**config.mk**
```make
export PLATFORM = ihp-sg13g2
export DESIGN_NAME = hazard_stall_unit
export DESIGN_NICKNAME = d
export VERILOG_FILES = /design/src/rtl/hazard_stall_unit.sv
export SDC_FILE = /design/constraint.sdc
export NUM_CORES = 1
export LEC_CHECK = 0
export BUFFER_PORTS_ARGS = -buffer_cell sg13g2_buf_2
export CAP_MARGIN = 20
export CELL_PAD_IN_SITES_DETAIL_PLACEMENT = 1
export CELL_PAD_IN_SITES_GLOBAL_PLACEMENT = 2
export CORE_MARGIN = 24
export CORE_UTILIZATION = 34
export DETAILED_ROUTE_END_ITERATION = 8
export PLACE_DENSITY_LB_ADDON = 0.1
export SETUP_SLACK_MARGIN = 0.02
export SYNTH_ARGS = -nofsm -noshare
export SYNTH_HDL_FRONTEND = slang
export SYNTH_SLANG_ARGS = --single-unit
export TNS_END_PERCENT = 1
```
**constraint.sdc**
```tcl
create_clock -name clk -period 5.21 [get_ports clk]
set_input_delay 1.563 -clock clk [delete_from_list [all_inputs] [get_ports clk]]
set_output_delay 1.563 -clock clk [all_outputs]
set_load 0.01 [all_outputs]
```
**src/rtl/hazard_stall_unit.sv**
```systemverilog
// Hazard/stall controller: produces every pipeline-register enable, load-use bubbles,
// IF/ID flushes on taken transfers and full freezes while data memory is busy.
module hazard_stall_unit #(
  parameter int unsigned TIMEOUT_CYCLES = 1024,
  parameter int unsigned CNT_W          = 16
) (
  input  logic             clk,
  input  logic             rst_n,
  input  logic [31:0]      if_id_instr,
  input  logic             id_ex_memread,
  input  logic [4:0]       id_ex_rt,
  input  logic             branch_taken,
  input  logic             jump_id,
  input  logic             mem_busy,
  output logic             pc_enable,
  output logic             if_id_enable,
  output logic             if_id_flush,
  output logic             id_ex_enable,
  output logic             id_ex_bubble,
  output logic             ex_mem_enable,
  output logic             mem_timeout,
  output logic [CNT_W-1:0] stall_cycles
);

  localparam int unsigned WAIT_W = $clog2(TIMEOUT_CYCLES) + 1;

  typedef enum logic [1:0] {RUN, MEM_WAIT, HALT} state_t;

  state_t            state_q, state_d;
  logic [WAIT_W-1:0] wait_q, wait_d;
  logic [CNT_W-1:0]  stall_q, stall_d;

  logic [5:0] op;
  logic [4:0] rs, rt;
  logic       uses_rs, uses_rt, lu;

  // IF/ID source-operand decode and load-use detection
  always_comb begin
    op      = if_id_instr[31:26];
    rs      = if_id_instr[25:21];
    rt      = if_id_instr[20:16];
    uses_rs = !((op == 6'b000010) || (op == 6'b000011) || (op == 6'b001111));
    uses_rt = (op == 6'b000000) || (op == 6'b000100) ||
              (op == 6'b000101) || (op == 6'b101011);
    lu      = id_ex_memread && (id_ex_rt != 5'd0) &&
              ((uses_rs && (rs == id_ex_rt)) || (uses_rt && (rt == id_ex_rt)));
  end

  // Next-state: wait_q counts consecutive busy cycles already completed
  always_comb begin
    state_d = state_q;
    wait_d  = wait_q;
    unique case (state_q)
      RUN: begin
        if (mem_busy) begin
          state_d = MEM_WAIT;
          wait_d  = WAIT_W'(1);
        end
      end
      MEM_WAIT: begin
        if (!mem_busy) begin
          state_d = RUN;
          wait_d  = '0;
        end else if (wait_q == WAIT_W'(TIMEOUT_CYCLES - 1)) begin
          state_d = HALT;
        end else begin
          wait_d = wait_q + WAIT_W'(1);
        end
      end
      HALT:    state_d = HALT;
      default: state_d = RUN;
    endcase
  end

  // Output decode; reset gates the enables asynchronously
  always_comb begin
    pc_enable     = 1'b1;
    if_id_enable  = 1'b1;
    if_id_flush   = 1'b0;
    id_ex_enable  = 1'b1;
    id_ex_bubble  = 1'b0;
    ex_mem_enable = 1'b1;
    if (!rst_n || (state_q == HALT) || mem_busy) begin
      pc_enable     = 1'b0;
      if_id_enable  = 1'b0;
      id_ex_enable  = 1'b0;
      ex_mem_enable = 1'b0;
    end else if (lu) begin
      pc_enable    = 1'b0;
      if_id_enable = 1'b0;
      id_ex_bubble = 1'b1;
    end else if (branch_taken || jump_id) begin
      if_id_flush = 1'b1;
    end
  end

  // Saturating stall counter
  always_comb begin
    stall_d = stall_q;
    if (!pc_enable && (stall_q != {CNT_W{1'b1}})) begin
      stall_d = stall_q + CNT_W'(1);
    end
  end

  always_ff @(posedge clk or negedge rst_n) begin
    if (!rst_n) begin
      state_q <= RUN;
      wait_q  <= '0;
      stall_q <= '0;
    end else begin
      state_q <= state_d;
      wait_q  <= wait_d;
      stall_q <= stall_d;
    end
  end

  assign mem_timeout  = (state_q == HALT);
  assign stall_cycles = stall_q;

endmodule

```
==> results of run 1 <==
worst max-delay path, stage by stage:
cell	delay [ns]
buf_2	0.07
or4_1	0.21
o21ai_1	0.15
a21oi_1	0.08
a221oi_1	0.30
o21ai_1	0.09
inv_1	0.04
buf_2	0.08
report_power, final:
part,internal (W),switching [W]
logic,0.0000515,0.0000550
registers,0.000344,0.0000221
clock network,0.0000647,0.0000562
total,0.000460,0.000133
logic make-up after synthesis:
| logic type | after synthesis | share of synthesized area (%) |
|---|---|---|
| buffers and inverters | 26 | 5.66 |
| multiplexers | 2 | 1.19 |
| XOR/XNOR | 19 | 9.05 |
| flip-flops | 29 | 46.6 |
| AND/OR/NAND/NOR | 77 | 24.6 |
| AO/OA/AOI/OAI | 40 | 12.9 |
cell usage in the layout, fill, tap and decap left out, types with 8 or more instances in the layout:
master    instances
nand3_1          10
nor2_1            8
dfrbpq_1         29
buf_4             9
nor3_1           10
xor2_1            8
buf_1             9
o21ai_1          22
buf_2            49
nand2_1          11
xnor2_1          11
a21oi_1           8
inv_1            20
worst max-delay path by stage:
stage                            from     endpoint  slack [ns]  cells past startpoint
after floorplan           id_ex_rt[0]  if_id_flush        1.23                      7
after global placement    id_ex_rt[0]  if_id_flush        1.09                      8
after detailed placement  id_ex_rt[0]  if_id_flush        1.01                      8
after CTS                 id_ex_rt[0]  if_id_flush        1.01                      8
after global routing      id_ex_rt[0]  if_id_flush        0.91                      8
final                     id_ex_rt[0]  if_id_flush        1.06                      8
area by class of cell:
class / instances / area (um2) / share of cell area (%)
clock inverter: 3 / 16.3 / 0.450
multi-input combinational: 138 / 1460 / 40.1
sequential: 29 / 1420 / 39.2
inverter: 17 / 92.5 / 2.55
clock buffer: 9 / 131 / 3.60
timing repair buffer: 58 / 510 / 14.1
synth_stat cells:
cell / instances / area share (%)
a21oi_1: 8 / 2.4
nand3_1: 10 / 3.0
xor2_1: 8 / 3.8
nand2_1: 11 / 2.6
a22oi_1: 4 / 1.4
nor2_2: 2 / 0.71
o21ai_1: 22 / 6.5
and4_1: 3 / 1.4
nor4_1: 3 / 1.1
nor3_1: 10 / 3.0
nor4_2: 2 / 1.4
nand3b_1: 2 / 0.83
buf_4: 1 / 0.48
nor2_1: 8 / 1.9
a221oi_1: 1 / 0.48
nand4_1: 7 / 2.5
and3_1: 1 / 0.42
xnor2_1: 11 / 5.2
buf_2: 4 / 1.2
nor2b_1: 7 / 2.1
buf_1: 4 / 0.95
or2_1: 3 / 0.89
mux2_1: 2 / 1.2
or4_1: 2 / 0.95
inv_1: 17 / 3.0
a21o_1: 5 / 2.1
and2_1: 1 / 0.30
dfrbpq_1: 29 / 47
nand2b_1: 5 / 1.5
sequential cells by signal, indices dropped and copies added (netlist names):
register,count
stall_cycles,16
state_q,2
wait_q,11
through the flow:
step	instance area, um2	worst slack [ns]
2_1_floorplan	3050	1.23
5_1_grt	3630	0.912
4_1_cts	3630	1.01
3_5_place_dp	3480	1.01
3_3_place_gp	3480	1.09
6_report	3630	1.06
per-layer routing:
| layer | track usage [%] | routed length, um |
|---|---|---|
| Metal5 | 0 | 0 |
| Metal4 | 0 | 63 |
| Metal3 | 6.90 | 2580 |
| Metal2 | 15.4 | 4530 |
==> results.md, run 1 <==
- Hold WS: 0.278 ns
- Final Hold Viols: 0
- Total GRT Usage: 5.32%
- Post-DP HPWL: 5840 um
- Post-route ant nets: 0
- Post-detailed-route via-to-cell ratio: 6.07
- Worst r2r src: stall_cycles[1]
- Core area: 0.00858 mm2
- R2R Path End: stall_cycles[0]
- Fin. max-slew vios: 0
- Synthesized instance count: 193
- Hold-fix buffers, CTS: 0
- Slew margin rel.: 88.3%
- Row count: 24
- Routability Congestion: 0.477
- Area added between synthesis and finish: 18.9%
- Die W: 143 um
- Well Taps: 0
- First-pass GRT wire length: 11600 um
- Initial antenna violation count: 0
- Min-delay src: wait_q[10]
- Filler instances: 603
- Pwr dens: 164 mW/mm2
- Power Total: 0.000593 W
- CP Class: input port to output port
- Die area: 0.0204 mm2
- Die Height: 143 um
- Worst Tran Pin Value: 0.292 ns
- Max-fanout violation count: 0
- Drt first pass iters: 4
- Critical path arrival: 2.59 ns
- Worst-Skew Late Latency: 0.22 ns
- Clock tree buffer depth: 2
- IR drop worst, VDD: 0.803 mV
- Final layout net count: 296
- Hold Path Class: register to register
- TritonCTS clock tree: done
- Syn nets: 236
- Yosys cell types: 29
- Root buf cell: buf_4
- Synthesized cell area: 0.00305 mm2
- Hold path depth: 2
- Startpoint Class: input port
- Final wirelength: 7170 um
- Layout cell share with drive strength beyond 1: 24.4%
- P_leak: 304 nW
- Seq/Total Area, Yosys: 46.6%
- Max FO, Critical Path: 4
- RSZ-0062 raised after global routing: no
- Setup crit end kind: output port
- Post-DR wirelength/cell: 28.2 um
- Starting Density: 35.5%
- Setup violators final: 0
- Yosys reg bits: 29
- Skew final: 0.00391 ns
- Final Util: 42.3%
- Diode count: 0
- Minimum clock period: 4.15 ns
- Port Buf Inserts: 49
- Critical Path RT: 3.65 ns
- Worst R2R Path Depth: 6
- Top Ports: 66
- H-Tree Depth: 3
- Number of global-route vias before repair: 1684
- Max-cap violations: 0
- Final period util: 79.7%
- Inst Count DP: 242
- Max Clock Freq: 0.241 GHz
- Resize count post-CTS: 0
- DRC Markers: 0
- Fin cells: 254
- Min-Delay Endpoint: wait_q[10]
- Post-CTS setup buffer count: 0
- Synth Warn #: 1
- Fin Setup TNS: 0 ns
- CTS Sinks: 29
- Clk slew on worst S/H paths: 0.04 ns
- Status: finished clean
- DR vias: 1543
- Reg2reg setup slack: 3.49 ns
- GR Overflow Total: 0
- Largest net degree at the start of global routing: 9
- 1st-iter DRT viols: 109
- CTS Buf Count: 9
- Average size of a mapped cell: 15.8 um2
No activity file was read; power rests on OpenSTA's default activity.
==> inputs of run 2 (changes only) <==
--- a/config.mk
+++ b/config.mk
@@ -10,7 +10,7 @@
 export CELL_PAD_IN_SITES_DETAIL_PLACEMENT = 1
 export CELL_PAD_IN_SITES_GLOBAL_PLACEMENT = 2
 export CORE_MARGIN = 24
-export CORE_UTILIZATION = 34
+export CORE_UTILIZATION = 28
 export DETAILED_ROUTE_END_ITERATION = 8
 export PLACE_DENSITY_LB_ADDON = 0.1
 export SETUP_SLACK_MARGIN = 0.02
==> constraint.sdc (replaced) <==
create_clock -name clk -period 3.59 [get_ports clk]
set_input_delay 1.077 -clock clk [delete_from_list [all_inputs] [get_ports clk]]
set_output_delay 1.077 -clock clk [all_outputs]
set_load 0.01 [all_outputs]
==> run 2 against run 1 <==
  * Die area increased by 14%
  * Largest cell class unchanged
  * Count of clock-buffer cells in the layout did not move
  * Via count decreased by 4.1%
  * Setup slack got worse by 0.66 ns
  * Non-clock buffer count stayed put
  * Core utilization fell by 6.8 points
  * Clock power up 47%
  * Clock skew rose by 0.0011 ns
  * Flip-flop and latch count unchanged
  * Critical path type unchanged
==> results.md, run 2 (synthesis gave the netlist of run 1 again) <==
- Status: finished clean
- Post-detailed-route via-to-cell ratio: 5.83
- Startpoint Class: input port
- DR vias: 1480
- Reg2reg setup slack: 1.89 ns
- Number of global-route vias before repair: 1691
- H-Tree Depth: 3
- Minimum clock period: 3.19 ns
- Pint: 0.000667 W
- Max reg flops: 16
- Fin Setup TNS: 0 ns
- Clk pwr share: 20.7%
- DRC Markers: 0
- Power Total: 0.000859 W
- Post-DP HPWL: 5470 um
- Clk slew on worst S/H paths: 0.04 ns
- Max Clock Freq: 0.313 GHz
- TritonCTS clock tree: done
- Setup crit end kind: output port
- GR Overflow Total: 0
- Clock tree buffer depth: 2
- Metal2 Wirelength: 3790 um
- Inst Count DP: 242
- Worst R2R Path Depth: 6
- Worst Setup SP: id_ex_rt[0]
- Worst-Skew Late Latency: 0.22 ns
- Max-cap violations: 0
- Commonest cells after routing, fill and taps aside: buf_2, dfrbpq_1, o21ai_1, inv_1
- Fin cells: 254
- Area added between synthesis and finish: 18.9%
- 1st-iter DRT viols: 82
- Diode count: 0
- Final layout net count: 296
- Final wirelength: 6970 um
- Layout cell share with drive strength beyond 1: 24.4%
- Area taken by multi-input logic gates: 0.00146 mm2
- Well Taps: 0
- Hold path depth: 2
- Die area: 0.0232 mm2
- Setup WS pre-CTS: 0.337 ns
- Post-route ant nets: 0
- Max FO, Critical Path: 7
- Hold Path Class: register to register
- Hold-fix buffers, CTS: 0
- Pwr dens: 237 mW/mm2
- Resize count post-CTS: 0
- Drt first pass iters: 4
- FF+latch area: 0.00142 mm2
- Worst Tran Pin Value: 0.300 ns
- Initial antenna violation count: 0
- Total GRT Usage: 4.32%
- Fin worst setup slack: 0.398 ns
- Post-DR wirelength/cell: 27.4 um
- Final Hold Viols: 0
- Skew final: 0.00497 ns
- CTS Buf Count: 9
- Switching power share of the total: 22.3%
- Metal4 wire len: 53 um
- Seq pwr share: 61.7%
- Setup violators final: 0
- Filler instances: 753
- Fin. max-slew vios: 0
- IR drop worst, VDD: 2.23 mV
- Final period util: 88.9%
- Post-CTS setup buffer count: 0
- R2R Path End: stall_cycles[8]
- First-pass GRT wire length: 11200 um
- Worst r2r src: stall_cycles[1]
- RSZ-0062 raised after global routing: no
- Row count: 26
- Die W: 152 um
- Critical Path Sink: pc_enable
- Max-fanout violation count: 0
- Critical path arrival: 2.12 ns
- Core area: 0.0102 mm2
- Die Height: 152 um
- Root buf cell: buf_4
- Placed instance area: 0.00348 mm2
- Logic pwr share: 17.7%
- Cell area after layout: 0.00363 mm2
- WL Metal3: 3130 um
- P_leak: 406 nW
- Port Buf Inserts: 49
- Commonest non-fill, non-tap cell in the layout: buf_2
- Largest net degree at the start of global routing: 9
- Starting Density: 29.8%
- Critical Path RT: 2.51 ns
- Top Ports: 66
- Slew margin rel.: 88.0%
- CP Class: input port to output port
- CTS Sinks: 29
- Routability Congestion: 0.542
- NetSw: 0.000192 W
-- run 2: stage by stage --
step / hold slack, ns / util, %
4_1_cts: 0.273 / 35.4
3_5_place_dp: 0.262 / 34.0
5_1_grt: 0.288 / 35.4
6_report: 0.273 / 35.4
2_1_floorplan: 0.246 / -
3_3_place_gp: 0.257 / 34.0
-- run 2: layout make-up --
type	count	share of cell area, %
sequential	29	39.2
timing repair buffer	58	14.1
clock inverter	3	0.450
clock buffer	9	3.60
multi-input combinational	138	40.1
inverter	17	2.55
-- run 2: how the worst min path moves through the flow --
stage / slack [ns] / endpoint / from
after CTS: 0.27 / wait_q[10] / wait_q[10]
after floorplan: 0.25 / wait_q[10] / wait_q[10]
after global routing: 0.29 / wait_q[10] / wait_q[10]
after detailed placement: 0.26 / wait_q[10] / wait_q[10]
after global placement: 0.26 / wait_q[10] / wait_q[10]
final: 0.27 / wait_q[10] / wait_q[10]
-- run 2: critical path: stages --
cell      delay [ns]
buf_2           0.08
or4_1           0.20
o21ai_1         0.12
a21oi_1         0.07
a221oi_1        0.25
buf_1           0.20
buf_2           0.12
-- run 2: power groups by stage --
stage | Combinational (W) | Clock [W] | Sequential, W
after floorplan | 0.0000746 | 0 | 0.000538
after global placement | 0.000156 | 0 | 0.000536
after detailed placement | 0.000156 | 0 | 0.000536
after CTS | 0.000157 | 0.000184 | 0.000531
after global routing | 0.000173 | 0.000200 | 0.000537
final | 0.000152 | 0.000178 | 0.000530
-- run 2: layer usage --
metal / up-vias / global-route usage [%] / share of wire (%)
Metal3: 6 / 6.94 / 45
Metal5: - / 0 / 0
Metal2: 661 / 10.7 / 54
Metal1: 813 / - / -
Metal4: 0 / 0 / 0.76
==> inputs of run 3 (changes only) <==
--- a/config.mk
+++ b/config.mk
@@ -13,6 +13,7 @@
 export CORE_UTILIZATION = 28
 export DETAILED_ROUTE_END_ITERATION = 8
 export PLACE_DENSITY_LB_ADDON = 0.1
+export REMOVE_ABC_BUFFERS = 1
 export SETUP_SLACK_MARGIN = 0.02
 export SYNTH_ARGS = -nofsm -noshare
 export SYNTH_HDL_FRONTEND = slang
==> run 3 against run 2 <==
  * Largest power group unchanged
  * Cell count did not move
  * Global-route usage fell by 0.24 points
  * Routed wire length fell by 3.9%
  * Die area did not move
  * Sequential share of layout area did not move
  * Core utilization did not move
  * Flip-flop and latch count did not move
  * Via count fell by 0.20%
  * Clock skew fell by 0.0013 ns
  * Worst hold slack got worse by 0.0072 ns
==> results.md, run 3 (synthesis gave the netlist of run 1 again) <==
- Post-detailed-route via-to-cell ratio: 5.81
- Skew final: 0.00365 ns
- Die W: 152 um
- Setup violators final: 0
- Final wirelength: 6690 um
- Well Taps: 0
- Setup crit end kind: output port
- Status: finished clean
- Critical Path RT: 2.51 ns
- Row count: 26
- Total GRT Usage: 4.07%
- H-Tree Depth: 3
- Cell area after layout: 0.00363 mm2
- First-pass GRT wire length: 10600 um
- Initial antenna violation count: 0
- Max Clock Freq: 0.312 GHz
- Worst Tran Pin Value: 0.353 ns
- Die area: 0.0232 mm2
- GR Overflow Total: 0
- Hold Path Class: register to register
- Worst-Skew Late Latency: 0.22 ns
- Pwr dens: 235 mW/mm2
- Layout cell share with drive strength beyond 1: 24.4%
- 1st-iter DRT viols: 53
- Clk slew on worst S/H paths: 0.04 ns
- P_leak: 405 nW
- Post-DR wirelength/cell: 26.4 um
- Setup WS pre-CTS: 0.355 ns
- Post-DP HPWL: 5400 um
- Post-route ant nets: 0
- TritonCTS clock tree: done
- CP Class: input port to output port
- Die Height: 152 um
- Diode count: 0
- Drt first pass iters: 4
- Minimum clock period: 3.21 ns
- Max-cap violations: 0
- Max reg flops: 16
- Final Hold Viols: 0
- Routability Congestion: 0.555
- Fin cells: 254
- Hold-fix buffers, CTS: 0
- Power Total: 0.000852 W
- Startpoint Class: input port
- Final period util: 89.3%
- Placed instance area: 0.00348 mm2
- Core area: 0.0102 mm2
- Max-fanout violation count: 0
- Port Buf Inserts: 49
- CTS Sinks: 29
- DRC Markers: 0
- DR vias: 1477
- Max FO, Critical Path: 4
- Fin. max-slew vios: 0
- Slew margin rel.: 85.9%
- Critical path arrival: 2.13 ns
- Final layout net count: 296
- CTS Buf Count: 9
- Largest net degree at the start of global routing: 9
- IR drop worst, VDD: 1.47 mV
- Commonest non-fill, non-tap cell in the layout: buf_2
- RSZ-0062 raised after global routing: no
- Fin worst setup slack: 0.384 ns
- Top Ports: 66
- Starting Density: 29.8%
- Fin Setup TNS: 0 ns
- Number of global-route vias before repair: 1661
- Post-CTS setup buffer count: 0
- Commonest cells after routing, fill and taps aside: buf_2, dfrbpq_1, o21ai_1, inv_1
- Clock tree buffer depth: 2
- Area added between synthesis and finish: 18.9%
- Root buf cell: buf_4
- Inst Count DP: 242
- Resize count post-CTS: 0
[run 3: cell counts in the layout (fill, tap and decap cells not counted)]
Identical to the previous run, type by type.
[run 3: per-stage QoR]
step | hold WS, ns | utilization, %
6_report | 0.266 | 35.4
5_1_grt | 0.301 | 35.4
4_1_cts | 0.273 | 35.4
3_5_place_dp | 0.262 | 34.0
3_3_place_gp | 0.258 | 34.0
2_1_floorplan | 0.246 | -
[run 3: worst paths after layout]
path                              endpoint   startpoint  slack (ns)  depth (start not counted)
max                            if_id_flush  id_ex_rt[0]        0.38                          8
min reg2reg                     wait_q[10]   wait_q[10]        0.27                          2
min in group asynchronous  stall_cycles[2]        rst_n        1.26                          2
max reg2reg                stall_cycles[5]   state_q[0]        1.83                          8
max in group asynchronous        wait_q[8]        rst_n        2.01                          3
min                             wait_q[10]   wait_q[10]        0.27                          2
[run 3: where the power goes]
group	internal, W	switching [W]	total (W)
logic	0.0000747	0.0000747	0.000149
registers	0.000499	0.0000324	0.000531
clock network	0.0000938	0.0000772	0.000171
[run 3: metal layers]
layer   vias up  GRT usage [%]  wire length, um
Metal4        0              0                0
Metal2      665           8.98             3240
Metal5        -              0                0
Metal3        0           7.43             3450
Metal1      812              -                -
[run 3: layout make-up]
type,instances,area (um2)
clock buffer,9,131
clock inverter,3,16.3
fill,757,6610
inverter,17,92.5
multi-input combinational,138,1460
sequential,29,1420
timing repair buffer,58,510
[run 3: critical path: stages]
cell and delay, ns:
buf_2 0.07, or4_1 0.20, o21ai_1 0.13, a21oi_1 0.08, a221oi_1 0.34, o21ai_1 0.10
inv_1 0.04, buf_2 0.08
